File: src/rtl/cfg_chain_loader.sv
// cfg_chain_loader: loads the fabric configuration shift chain from a word-wide bitstream.
// Words arrive over valid/ready and are shifted LSB-first on prog_in/prog_en for exactly CHAIN_LEN bits.
// Optional readback-verify pass: define CFG_CHAIN_LOADER_READBACK_EN.
module cfg_chain_loader #(
    parameter int unsigned CHAIN_LEN = 4480,
    parameter int unsigned WORD_W    = 32
) (
    input  logic              prog_clk,
    input  logic              rst_n,
    input  logic              start,
    input  logic              word_valid,
    input  logic [WORD_W-1:0] word_data,
    output logic              word_ready,
    output logic              prog_in,
    output logic              prog_en,
    input  logic              prog_out,
    output logic              busy,
    output logic              done,
    output logic              error
);

    localparam int unsigned NUM_WORDS = (CHAIN_LEN + WORD_W - 1) / WORD_W;
    localparam int unsigned BIT_CW    = $clog2(CHAIN_LEN + 1);
    localparam int unsigned WORD_CW   = $clog2(NUM_WORDS + 1);
    localparam int unsigned SH_CW     = $clog2(WORD_W + 1);

`ifdef CFG_CHAIN_LOADER_READBACK_EN
    typedef enum logic [1:0] {IDLE = 2'd0, LOAD = 2'd1, VERIFY = 2'd2, DONE = 2'd3} state_t;
`else
    typedef enum logic [1:0] {IDLE = 2'd0, LOAD = 2'd1, DONE = 2'd3} state_t;
    logic unused_prog_out;
    assign unused_prog_out = prog_out;
`endif

    state_t              state_q, state_d;
    logic [BIT_CW-1:0]   bit_cnt_q, bit_cnt_d;
    logic [WORD_CW-1:0]  word_cnt_q, word_cnt_d;
    logic                hold_vld_q, hold_vld_d;
    logic [WORD_W-1:0]   hold_data_q, hold_data_d;
    logic                sh_vld_q, sh_vld_d;
    logic [WORD_W-1:0]   sh_data_q, sh_data_d;
    logic [SH_CW-1:0]    sh_cnt_q, sh_cnt_d;
    logic                prog_in_d, prog_en_d, word_ready_d, busy_d, done_d, error_d;

    // Next-state, buffer movement and next output values.
    always_comb begin
        state_d      = state_q;
        bit_cnt_d    = bit_cnt_q;
        word_cnt_d   = word_cnt_q;
        hold_vld_d   = hold_vld_q;
        hold_data_d  = hold_data_q;
        sh_vld_d     = sh_vld_q;
        sh_data_d    = sh_data_q;
        sh_cnt_d     = sh_cnt_q;
        prog_in_d    = prog_in;
        prog_en_d    = 1'b0;
        done_d       = done;
        error_d      = error;
        busy_d       = 1'b0;
        word_ready_d = 1'b0;

        if (state_q == IDLE || state_q == DONE) begin
            if (start) begin
                state_d    = LOAD;
                bit_cnt_d  = '0;
                word_cnt_d = '0;
                hold_vld_d = 1'b0;
                sh_vld_d   = 1'b0;
                sh_cnt_d   = '0;
                done_d     = 1'b0;
                error_d    = 1'b0;
            end
        end else if (bit_cnt_q == BIT_CW'(CHAIN_LEN)) begin
            // Pass complete: drop leftover upper bits and rearm counters.
            bit_cnt_d  = '0;
            word_cnt_d = '0;
            hold_vld_d = 1'b0;
            sh_vld_d   = 1'b0;
            sh_cnt_d   = '0;
`ifdef CFG_CHAIN_LOADER_READBACK_EN
            if (state_q == LOAD) begin
                state_d = VERIFY;
            end else begin
                state_d = DONE;
                done_d  = 1'b1;
            end
`else
            state_d = DONE;
            done_d  = 1'b1;
`endif
        end else begin
            if (sh_vld_q) begin
                prog_en_d = 1'b1;
                prog_in_d = sh_data_q[0];
                sh_data_d = sh_data_q >> 1;
                sh_cnt_d  = sh_cnt_q - SH_CW'(1);
                bit_cnt_d = bit_cnt_q + BIT_CW'(1);
                if (sh_cnt_q == SH_CW'(1)) begin
                    sh_vld_d = 1'b0;
                end
            end
            // Reload on the edge the last bit leaves, so streaming is gapless.
            if ((!sh_vld_q || sh_cnt_q == SH_CW'(1)) && hold_vld_q) begin
                sh_data_d  = hold_data_q;
                sh_cnt_d   = SH_CW'(WORD_W);
                sh_vld_d   = 1'b1;
                hold_vld_d = 1'b0;
            end
            if (word_valid && word_ready) begin
                hold_vld_d  = 1'b1;
                hold_data_d = word_data;
                word_cnt_d  = word_cnt_q + WORD_CW'(1);
            end
        end

`ifdef CFG_CHAIN_LOADER_READBACK_EN
        // Chain tail must equal the bit currently being shifted in.
        if (state_q == VERIFY && prog_en && (prog_out != prog_in)) begin
            error_d = 1'b1;
        end
`endif

        busy_d       = (state_d != IDLE) && (state_d != DONE);
        word_ready_d = busy_d && !hold_vld_d && (word_cnt_d < WORD_CW'(NUM_WORDS));
    end

    // State, buffers and registered outputs.
    always_ff @(posedge prog_clk or negedge rst_n) begin
        if (!rst_n) begin
            state_q     <= IDLE;
            bit_cnt_q   <= '0;
            word_cnt_q  <= '0;
            hold_vld_q  <= 1'b0;
            hold_data_q <= '0;
            sh_vld_q    <= 1'b0;
            sh_data_q   <= '0;
            sh_cnt_q    <= '0;
            prog_in     <= 1'b0;
            prog_en     <= 1'b0;
            word_ready  <= 1'b0;
            busy        <= 1'b0;
            done        <= 1'b0;
            error       <= 1'b0;
        end else begin
            state_q     <= state_d;
            bit_cnt_q   <= bit_cnt_d;
            word_cnt_q  <= word_cnt_d;
            hold_vld_q  <= hold_vld_d;
            hold_data_q <= hold_data_d;
            sh_vld_q    <= sh_vld_d;
            sh_data_q   <= sh_data_d;
            sh_cnt_q    <= sh_cnt_d;
            prog_in     <= prog_in_d;
            prog_en     <= prog_en_d;
            word_ready  <= word_ready_d;
            busy        <= busy_d;
            done        <= done_d;
            error       <= error_d;
        end
    end

endmodule
File: config.mk
export PLATFORM = ihp-sg13g2
export DESIGN_NAME = cfg_chain_loader
export DESIGN_NICKNAME = d
export VERILOG_FILES = /design/src/rtl/cfg_chain_loader.sv
export SDC_FILE = /design/constraint.sdc
export NUM_CORES = 1
export LEC_CHECK = 0
export ABC_CLOCK_PERIOD_IN_PS = 1750
export BUFFER_PORTS_ARGS = -buffer_cell sg13g2_buf_2
export CORE_MARGIN = 20
export CORE_UTILIZATION = 59
export CTS_CLUSTER_DIAMETER = 60
export DETAILED_ROUTE_END_ITERATION = 10
export HOLD_SLACK_MARGIN = 0.12
export PLACE_DENSITY = 0.82
export SKIP_CTS_REPAIR_TIMING = 1
export SYNTH_ARGS = -nofsm -noshare
export SYNTH_HDL_FRONTEND = slang
export SYNTH_SLANG_ARGS = --single-unit
File: constraint.sdc
create_clock -name prog_clk -period 1.75 [get_ports prog_clk]
set_clock_uncertainty 0.1 [all_clocks]
set_input_delay 0.0875 -clock prog_clk [delete_from_list [all_inputs] [get_ports prog_clk]]
set_output_delay 0.0875 -clock prog_clk [all_outputs]
set_load 0.01 [all_outputs]
After elaboration in Yosys (flattened, before gate mapping)
Index checks and enable logic that the tools add are counted.

cells by class
  add/sub/neg operators = 3
  order comparisons = 1
  eq/ne operators = 5
  multiplexer cells = 34
  bitwise gates (word level) = 2
  reductions and logical operators = 21

operators by type and width
  kind                                                  number
  2-to-1 mux 32 bit                                     2
  2-to-1 mux 13 bit                                     4
  2-to-1 mux 8 bit                                      4
  2-to-1 mux 6 bit                                      5
  2-to-1 mux 1 bit                                      16
  adder 13 x 1 -> 13 bit (second input constant)        1
  equality test 13 bit (second input constant)          1
  AND reduction 3 bit                                   3
  adder 8 x 1 -> 8 bit (second input constant)          1
  less-than comparator 8 bit (second input constant)    1
  equality test 6 x 1 -> 1 bit (second input constant)  1
  2-to-1 mux 2 bit                                      3
  AND reduction 2 bit                                   3
  nonzero test 2 bit                                    3
  subtractor 6 x 1 -> 6 bit (second input constant)     1
  logical AND 1 bit                                     5
  != test 2 bit (second input constant)                 2
  nonzero test 4 bit                                    1
  nonzero test 3 bit                                    1
  equality test 2 bit (second input constant)           1
  zero test 1 bit                                       2
  zero test 2 bit                                       1
  logical OR 1 bit                                      2
  NOT 1 bit                                             2

word-level totals
  register bits after elaboration = 100
  bits of input ports = 37
  output and inout port bits = 6
  word-level logic and storage cells = 79

Longest topological paths before layout
Gate-level depths: netlist (run 1).

  depth after elaboration = 10
  gate-level depth with buffers = 9
  gate-level depth less buffers = 6

Least setup slack after synthesis (run 1)
No wires, ideal clock.

  path kind = flip-flop to flip-flop
  from = register bit_cnt_q[0]
  to = register bit_cnt_q[12]
  library setup time = 0.118 ns
  arrival = 1.164 ns
  data required time = 1.532 ns
  setup slack = 0.368 ns
  cell stages (with the launch flop) = 9
  buffers on the path = 2
  period minus slack after synthesis = 1.382 ns
  cell sequence = dfrbpq_1 > or4_1 > nor4_2 > buf_8 > a221oi_1 > buf_4 > nor4_2 > nand2_2 > mux2_1

on the way
  longest elaborated chain between the ends = 4
  elaborated cells between the ends (all ways) = 7
  those cells by class = add/sub (1); eq/ne (1); mux (3); reduce/logical (2)

ends and longest elaborated chain
  item                    line  text
  from (decl)             36    logic [BIT_CW-1:0] bit_cnt_q, bit_cnt_d;
  from (signal assigned)  146   bit_cnt_q <= bit_cnt_d;
  adder 13 x 1 -> 13 bit  97    bit_cnt_d = bit_cnt_q + BIT_CW'(1);
  2-to-1 mux 13 bit       92    if (sh_vld_q) begin
  2-to-1 mux 13 bit       73    end else if (bit_cnt_q == BIT_CW'(CHAIN_LEN)) begin
  2-to-1 mux 13 bit       62    if (state_q == IDLE || state_q == DONE) begin

Several ways; a longest one is shown, not always the timed one. The select of a mux whose other input is x is not followed.
A chain may end at the register's enable or synchronous reset.

Worst setup path in the final report (run 1)
  from = register sh_cnt_q[1]
  to = register sh_data_q[13]

on the way
  longest elaborated chain between the ends = 5
  elaborated cells between the ends (all ways) = 6
  those cells by class = eq/ne (1); mux (1); reduce/logical (4)

ends and longest elaborated chain
  item                                  line  text
  from (decl)                           42    logic [SH_CW-1:0] sh_cnt_q, sh_cnt_d;
  from (signal assigned)                152   sh_cnt_q <= sh_cnt_d;
  equality test 6 x 1 -> 1 bit (*)      103   if ((!sh_vld_q || sh_cnt_q == SH_CW'(1)) && hold_vld_q) begin
  logical OR 1 bit (*)                  103
  logical AND 1 bit (*)                 103
  nonzero test 2 bit (no source line)   -
  AND reduction 3 bit (no source line)  -
  to (signal assigned)                  151   sh_data_q <= sh_data_d;
  to (decl)                             41    logic [WORD_W-1:0] sh_data_q, sh_data_d;

Mark *: on every way between the ends. The rest lies on a longest branch, timed or not.

==> impl_metrics.toml, run 1 <==
[yosys]
avgSynthCellArea_um2 = 21.7
synthTopCellsByArea = "dfrbpq_1 56%, mux2_1 20%, buf_8 2.7%, o21ai_1 2.7%, nor2_1 2.0%"
synth_fp_nets = 444
synthDistinctLibCells = 34
syn_area_mm2 = 0.00882
synth_warnings = 1
synth_top_area_share_pct = 55.6
synthFlopType = "dfrbpq_1"
syn_inst = 407
yosysTopAreaCell = "dfrbpq_1"
synth_common_cells = "100 x dfrbpq_1, 96 x mux2_1, 26 x o21ai_1"
ys_ff_latch = 100
synth.most_common_cell = "dfrbpq_1"
synth-seq-area-share_pct = 55.6

[setup_path]
startpoint = "sh_cnt_q[1]"
reg2regPathDepth = 7
critPathCapture = "sh_data_q[13]"
worst-r2r-setup-slack_ns = 0.14
cp-start-kind = "register"
cp_data_required_time_ns = 1.87
r2r_end = "sh_data_q[13]"
cp.arrival_ns = 1.73
r2r_start = "sh_cnt_q[1]"
path_class = "reg2reg"
cp_max_fo = 8
endpoint_kind = "register"

[route]
drt_iter0_drc = 269
metal4_length_um = 611
ant_nets = 0
vias = 3411
drt-total-wl_um = 14200
routed-wl-metal3_um = 5760
routedWlPerCell_um = 26.7
post-route-drc-count = 0
first_pass_iters = 4
wl_metal2_um = 7820
via_per_inst = 6.42

[final_layout]
syn_to_final_growth_pct = 16.1
num_antenna_cells = 0
fin_nets = 558
fin_util_pct = 71.7
fin_area_mm2 = 0.0102
nFillCells = 589
drive_above_1_share_pct = 15.1

[flow_run]
max-cap-violations = 0

[sta]
max_freq_mhz = 621
worst_slew_pin_slew_ns = 0.419
fin_tns_setup_ns = 0
setup_viol = 0
slew_headroom_pct = 83.3
drv_fanout = 1
finalMaxSlewViolations = 0
hold_viol = 0
fin_crit_ns = 1.61
timing.final.crit_share_pct = 92.0
grt_setup_unrepaired = "false"

[worst_hold_path]
hold_class = "reg2reg"

[pwr]
sw_frac_of_total_pct = 21.6
internal_power_mw = 6.42
seqPwrFrac_pct = 59.0
p_switching_mw = 1.77
p_leak_nw = 337
max-vdd-ir-drop_mv = 11.9
clock_power_share_pct = 15.6
comb_power_share_pct = 25.5
pwr_density_cell_mw_per_mm2 = 800

[cts]
clk_pin_slew_worst_paths_ns = 0.04
root_buffer = "buf_4"
cts.htree.levels = 4
cts_buffer_depth = 2
cts_sinks = 100
cts_tree = "built"
cts_buffers = 17
clk-insertion-delay-late_ns = 0.34

[global_routing]
grt_usage_pct = 7.32
antenna_found_initial = 0
grt_max_degree = 17
grt_pass1_vias = 3392
gr-total-overflow = 0
grt_pass1_wl_um = 22000

[die]
ioPinCount = 43
die-width_um = 162
start_util_pct = 61.7
core_mm2 = 0.0143
taps = 0
row_count = 31
dieHeight_um = 162
die-area_mm2 = 0.0263

[placement]
port-buffer-count = 40
place_area_mm2 = 0.00920
dpl.hpwl_um = 10100
gp_congestion = 0.475

[status]
violations = "fanout limit"
outcome = "finished with violations"
-- final cells by class --
class | count | area, um^2 | area share, %
Inverter | 13 | 70.8 | 0.691
Timing Repair Buffer | 127 | 1400 | 13.7
Clock inverter | 12 | 65.3 | 0.638
Tie cell | 1 | 7.26 | 0.0709
Multi-Input combinational cell | 261 | 3400 | 33.2
Clock buffer | 17 | 392 | 3.83
Sequential cell | 100 | 4900 | 47.9
-- registers in the layout (all words and copies together), names as in the netlist, 2 cells and up --
register / count
sh_data_q: 32
sh_cnt_q: 6
state_q: 2
word_cnt_q: 8
hold_data_q: 32
bit_cnt_q: 13
-- worst min-delay path by stage --
stage                     slack [ns]  cells past startpoint         endpoint          start
after floorplan                 0.08                      0     bit_cnt_q[0]          rst_n
after global placement          0.18                      2    sh_data_q[31]  sh_data_q[31]
after detailed placement        0.18                      2  hold_data_q[31]  word_data[31]
after CTS                      -0.18                      2  hold_data_q[25]  word_data[25]
after global routing            0.18                      3  hold_data_q[11]  word_data[11]
final                           0.20                      2    sh_data_q[31]  sh_data_q[31]
-- layer usage --
metal,GRT usage (%),share of wire [%],vias to the layer above
Metal4,0,4.3,2
Metal5,0,0.049,-
Metal1,-,-,1753
Metal3,10.6,41,114
Metal2,19.9,55,1542
-- critical path, cell delays in order (launching register included) --
cell      delay (ns)
dfrbpq_1        0.21
nor4_1          0.24
a21o_1          0.23
nand2_1         0.09
buf_1           0.16
buf_2           0.18
mux2_1          0.16
mux2_1          0.13
-- cells by family after synthesis --
| group | share of synthesized area, % |
|---|---|
| multiplexers | 19.8 |
| buffers and inverters | 5.80 |
| other | 0.0823 |
| flip-flops | 55.6 |
| AO/OA/AOI/OAI | 6.40 |
| AND/OR/NAND/NOR | 10.3 |
| XOR/XNOR | 2.14 |
-- power by group through the flow --
stage	clock, mW	combinational (mW)	sequential [mW]
after floorplan	0	1.76	4.71
after global placement	0	1.93	4.82
after detailed placement	0	1.99	4.87
after CTS	1.30	2.04	4.83
after global routing	1.37	2.27	4.91
final	1.27	2.09	4.83
-- placed cells by master (no fill, tap or decap), drive strengths merged --
master and count:
buf 109, dfrbpq 100, mux2 96, dlygate4sd3 35
o21ai 26, inv 25, nor2 25, nand2 17
xnor2 11, a21oi 11, nand2b 10, nand4 9
a221oi 8, nor3 8, nor4 6, or2 5
a21o 5, nand3 5, a22oi 4, and4 3
nor2b 3, and3 2, xor2 2, and2 2
or4 1, nand3b 1, or3 1, tielo 1
-- through the flow --
stage | power (mW) | instances | hold WS, ns | setup WS, ns
finish | 8.19 | 531 | 0.201 | 0.139
CTS | 8.17 | 495 | -0.177 | 0.113
global route | 8.54 | 531 | 0.177 | 0.00522
floorplan | 6.47 | 407 | 0.0845 | 0.368
detailed placement | 6.86 | 466 | 0.181 | 0.123
global placement | 6.74 | 466 | 0.176 | 0.207
Note: power is estimated with default switching activity, not from simulation.
==> run 2: changes to the inputs <==
CORE_MARGIN = unset   (was 20)
SKIP_LAST_GASP = 1   (was unset)
==> run 2 against run 1 <==
Effect of this change: the flow still finishes with violations (fanout limit); setup slack worse by 0.067 ns; critical endpoint is now word_cnt_q[1]; register-to-register slack worse by 0.07 ns; clock-buffer cell count unchanged; non-clock buffer count up 4.
==> impl_metrics.toml, run 2 (same netlist as run 1, synthesis figures left out) <==
[status]
outcome = "finished with violations"
violations = "fanout limit"

[sta]
hold_viol = 0
setup_viol = 0
fin_tns_setup_ns = 0
finalMaxSlewViolations = 0
worst_slew_pin_slew_ns = 0.415
holdWs_ns = 0.200
fin_crit_ns = 1.68
max_freq_mhz = 596
slew_headroom_pct = 83.5
timing.final.crit_share_pct = 95.9
drv_fanout = 1

[cts]
cts_buffers = 17
cts_tree = "built"
cts.htree.levels = 4
cts_sinks = 100
clk-insertion-delay-late_ns = 0.33
root_buffer = "buf_4"
clk_pin_slew_worst_paths_ns = 0.04
cts_buffer_depth = 2

[global_routing]
grt_usage_pct = 7.37
grt_pass1_wl_um = 21200
gr-total-overflow = 0
grt_max_degree = 17
antenna_found_initial = 0
grt_pass1_vias = 3390

[route]
first_pass_iters = 4
ant_nets = 0
post-route-drc-count = 0
vias = 3410
routedWlPerCell_um = 25.6
via_per_inst = 6.37
drt_iter0_drc = 189
drt-total-wl_um = 13700

[flow_run]
max-cap-violations = 0

[setup_path]
cp.arrival_ns = 1.79
critical_path.slowest_cell = "dlygate4sd3_1"
cp-start-kind = "register"
cp_max_fo = 8
cp_top_family = "buffers and inverters"
path_class = "reg2reg"
endpoint_kind = "register"
cp_data_required_time_ns = 1.86
crit_chain = "xnor2_1 > buf_1 > nand2b_1 > a221oi_1 > dlygate4sd3_1"
crit_buf_inv = 2
crit_path_max_incr_delay_ns = 0.42

[final_layout]
syn_to_final_growth_pct = 16.5
multiInputGateArea_mm2 = 0.00340
regArea_mm2 = 0.00490
top_regs = "hold_data_q: 32 flops, sh_data_q: 32 flops, bit_cnt_q: 13 flops"
fin_util_pct = 71.9
fin_nets = 562
mostFrequentLayoutCell = "dfrbpq_1"
final_cell_mix = "100 x dfrbpq_1, 96 x mux2_1, 47 x buf_2"
nFillCells = 577
fin_area_mm2 = 0.0103
drive_above_1_share_pct = 14.0
num_antenna_cells = 0

[die]
row_count = 31
core_mm2 = 0.0143
start_util_pct = 61.7
die-width_um = 157
die-area_mm2 = 0.0247
taps = 0
dieHeight_um = 157
ioPinCount = 43

[pwr]
max-vdd-ir-drop_mv = 17.5
p_leak_nw = 336
total_power_mw = 8.18
pwr_density_cell_mw_per_mm2 = 796

[placement]
dpl.hpwl_um = 9970
gp_congestion = 0.455
port-buffer-count = 40
place_area_mm2 = 0.00923

[worst_hold_path]
hold_class = "reg2reg"
## run 2: metal layers
metal	track usage (%)	routed length, um	part of all wire [%]
Metal2	19.9	7840	57
Metal4	0	384	2.8
Metal5	0	0	0
Metal3	10.6	5480	40
## run 2: final cells by class
| cell class | count | share of cell area [%] |
|---|---|---|
| sequential | 100 | 47.7 |
| multi-input combinational | 261 | 33.1 |
| timing repair buffer | 131 | 14.0 |
| clock buffer | 17 | 3.81 |
| inverter | 13 | 0.689 |
| clock inverter | 12 | 0.636 |
| tie | 1 | 0.0706 |
## run 2: stage by stage
stage | worst slack (ns) | instances
floorplan | 0.368 | 407
global placement | 0.166 | 470
detailed placement | 0.146 | 470
CTS | 0.137 | 499
global route | -0.0292 | 535
finish | 0.0721 | 535
## run 2: worst register-to-register path: cells and delay by family, from the launching register on
family	cells	stage delay, ns
xor+xnor	1	0.14
flops	1	0.24
compound gates	1	0.21
buf+inv	2	0.62
simple gates	1	0.25
## run 2: final timing paths
path                               start              end  slack [ns]  cells after the start
max                           state_q[0]    word_cnt_q[1]        0.07                      5
min                        sh_data_q[31]    sh_data_q[31]        0.20                      2
max reg2reg                   state_q[0]    word_cnt_q[1]        0.07                      5
min reg2reg                sh_data_q[31]    sh_data_q[31]        0.20                      2
max in group asynchronous          rst_n   hold_data_q[8]        0.80                      4
min in group asynchronous          rst_n  hold_data_q[29]        0.40                      3
## run 2: where the power goes
| group | internal, mW | switching, mW |
|---|---|---|
| Clock | 0.710 | 0.561 |
| Sequential | 4.42 | 0.393 |
| Combinational | 1.31 | 0.791 |
| Total | 6.44 | 1.74 |
==> run 3: changes to the inputs <==
==> constraint.sdc (replaced) <==
create_clock -name prog_clk -period 1.75 [get_ports prog_clk]
set_clock_uncertainty 0.1 [all_clocks]
set_input_delay 0.2625 -clock prog_clk [delete_from_list [all_inputs] [get_ports prog_clk]]
set_output_delay 0.2625 -clock prog_clk [all_outputs]
set_load 0.01 [all_outputs]
==> run 3 against run 2 <==
Effect of this change: power hardly changed; combinational power hardly changed; via count grew 3.7%; critical endpoint is now hold_data_q[18]; sequential cell count unchanged; clock-buffer cell count stayed put; the run still ends with fanout limit unresolved; worst hold slack got worse by 0.029 ns; first-iteration DRC count is 46% higher; setup slack worse by 0.0080 ns.
==> impl_metrics.toml, run 3 (same netlist as run 1, synthesis figures left out) <==
[pwr]
p_switching_mw = 1.77
sw_frac_of_total_pct = 21.6
p_leak_nw = 339
clock_power_share_pct = 15.5
pwr_density_cell_mw_per_mm2 = 796
comb_power_share_pct = 25.5
internal_power_mw = 6.42
max-vdd-ir-drop_mv = 11.4
seqPwrFrac_pct = 59.0

[status]
outcome = "finished with violations"
violations = "fanout limit"

[final_layout]
nFillCells = 559
num_antenna_cells = 0
syn_to_final_growth_pct = 16.6
fin_util_pct = 72.0
fin_area_mm2 = 0.0103
fin_nets = 566
top_regs = "hold_data_q: 32 flops, sh_data_q: 32 flops, bit_cnt_q: 13 flops"
multiInputGateArea_mm2 = 0.00341
mostFrequentLayoutCell = "dfrbpq_1"
regArea_mm2 = 0.00490
final_cell_mix = "100 x dfrbpq_1, 96 x mux2_1, 54 x buf_2"
drive_above_1_share_pct = 15.2

[sta]
worst_slew_pin_slew_ns = 0.421
fin_tns_setup_ns = 0
timing.final.crit_share_pct = 96.3
holdWs_ns = 0.171
grt_setup_unrepaired = "true"
setup_viol = 0
hold_viol = 0
finalMaxSlewViolations = 0
drv_fanout = 1
fin_crit_ns = 1.69
slew_headroom_pct = 83.2
max_freq_mhz = 593

[die]
ioPinCount = 43
row_count = 31
die-width_um = 157
taps = 0
die-area_mm2 = 0.0247
dieHeight_um = 157
core_mm2 = 0.0143
start_util_pct = 61.7

[route]
metal4_length_um = 892
routedWlPerCell_um = 26.4
drt-total-wl_um = 14200
wl_metal2_um = 7610
ant_nets = 0
first_pass_iters = 4
vias = 3535
via_per_inst = 6.56
drt_iter0_drc = 276
routed-wl-metal3_um = 5660
post-route-drc-count = 0

[global_routing]
gr-total-overflow = 0
antenna_found_initial = 0
grt_max_degree = 17
grt_usage_pct = 7.66
grt_pass1_vias = 3461
grt_pass1_wl_um = 22000

[cts]
clk_pin_slew_worst_paths_ns = 0.04
cts_tree = "built"
cts_sinks = 100
cts.htree.levels = 4
cts_buffers = 17
cts_buffer_depth = 2
root_buffer = "buf_4"
clk-insertion-delay-late_ns = 0.34

[flow_run]
max-cap-violations = 0

[placement]
gp_congestion = 0.455
port-buffer-count = 40
dpl.hpwl_um = 9770
place_area_mm2 = 0.00921

[setup_path]
reg2regPathDepth = 8
endpoint_kind = "register"
r2r_start = "bit_cnt_q[10]"
worst-r2r-setup-slack_ns = 0.06
critical_path.slowest_cell = "nor4_2"
r2r_end = "hold_data_q[18]"
crit_path_max_incr_delay_ns = 0.25
crit_chain = "or4_1 > nor4_2 > a21oi_2 > buf_1 > nand3_1 > buf_8 > buf_2 > mux2_1"
path_class = "reg2reg"
cp_data_required_time_ns = 1.87
cp_max_fo = 8
cp.arrival_ns = 1.80
cp-start-kind = "register"

[worst_hold_path]
hold_class = "in2async"
run 3: cell count changes in the layout (fill, tap and decap cells not counted):
cell           previous run  this run
nor4_1                    4         3
dlygate4sd3_1            36        34
nor4_2                    2         3
buf_4                     3         4
buf_2                    47        54
buf_8                    20        18
run 3: area by class of cell:
type                       count  share of cell area [%]
multi-input combinational    261                    33.2
sequential                   100                    47.6
inverter                      13                   0.688
clock inverter                12                   0.635
timing repair buffer         135                    14.0
tie                            1                  0.0706
clock buffer                  17                    3.81
run 3: stage by stage:
step	setup slack, ns	cells	total power [mW]
finish	0.0641	539	8.19
global route	-0.0205	539	8.57
CTS	0.0733	498	8.13
detailed placement	0.0935	469	6.84
global placement	0.120	469	6.74
floorplan	0.368	407	6.47
run 3: how the worst max path moves through the flow:
stage	cells after the start	endpoint	slack (ns)	from
after CTS	7	sh_data_q[8]	0.07	bit_cnt_q[10]
after global placement	7	sh_data_q[25]	0.12	bit_cnt_q[10]
after global routing	8	word_ready	-0.02	bit_cnt_q[10]
final	8	hold_data_q[18]	0.06	bit_cnt_q[10]
after detailed placement	7	sh_data_q[29]	0.09	bit_cnt_q[10]
after floorplan	8	bit_cnt_q[12]	0.37	bit_cnt_q[0]
run 3: routing by layer:
metal,vias to the layer above,share of wire [%],track usage (%)
Metal1,1773,-,-
Metal2,1622,54,20.6
Metal3,131,40,10.8
Metal4,9,6.3,0.276
Metal5,-,0.41,0
run 3: worst max-delay path: cells and delay by family, from the launching register on:
kind	cells	cell delay, ns
AO/OA/AOI/OAI	1	0.13
flip-flops	1	0.22
multiplexers	1	0.19
buffers and inverters	3	0.37
AND/OR/NAND/NOR	3	0.57
run 3: power by group through the flow:
stage	Sequential, mW	Clock, mW	Combinational, mW
6_report	4.83	1.27	2.09
5_1_grt	4.92	1.38	2.27
4_1_cts	4.83	1.29	2.01
3_5_place_dp	4.85	0	1.99
3_3_place_gp	4.83	0	1.91
2_1_floorplan	4.71	0	1.76
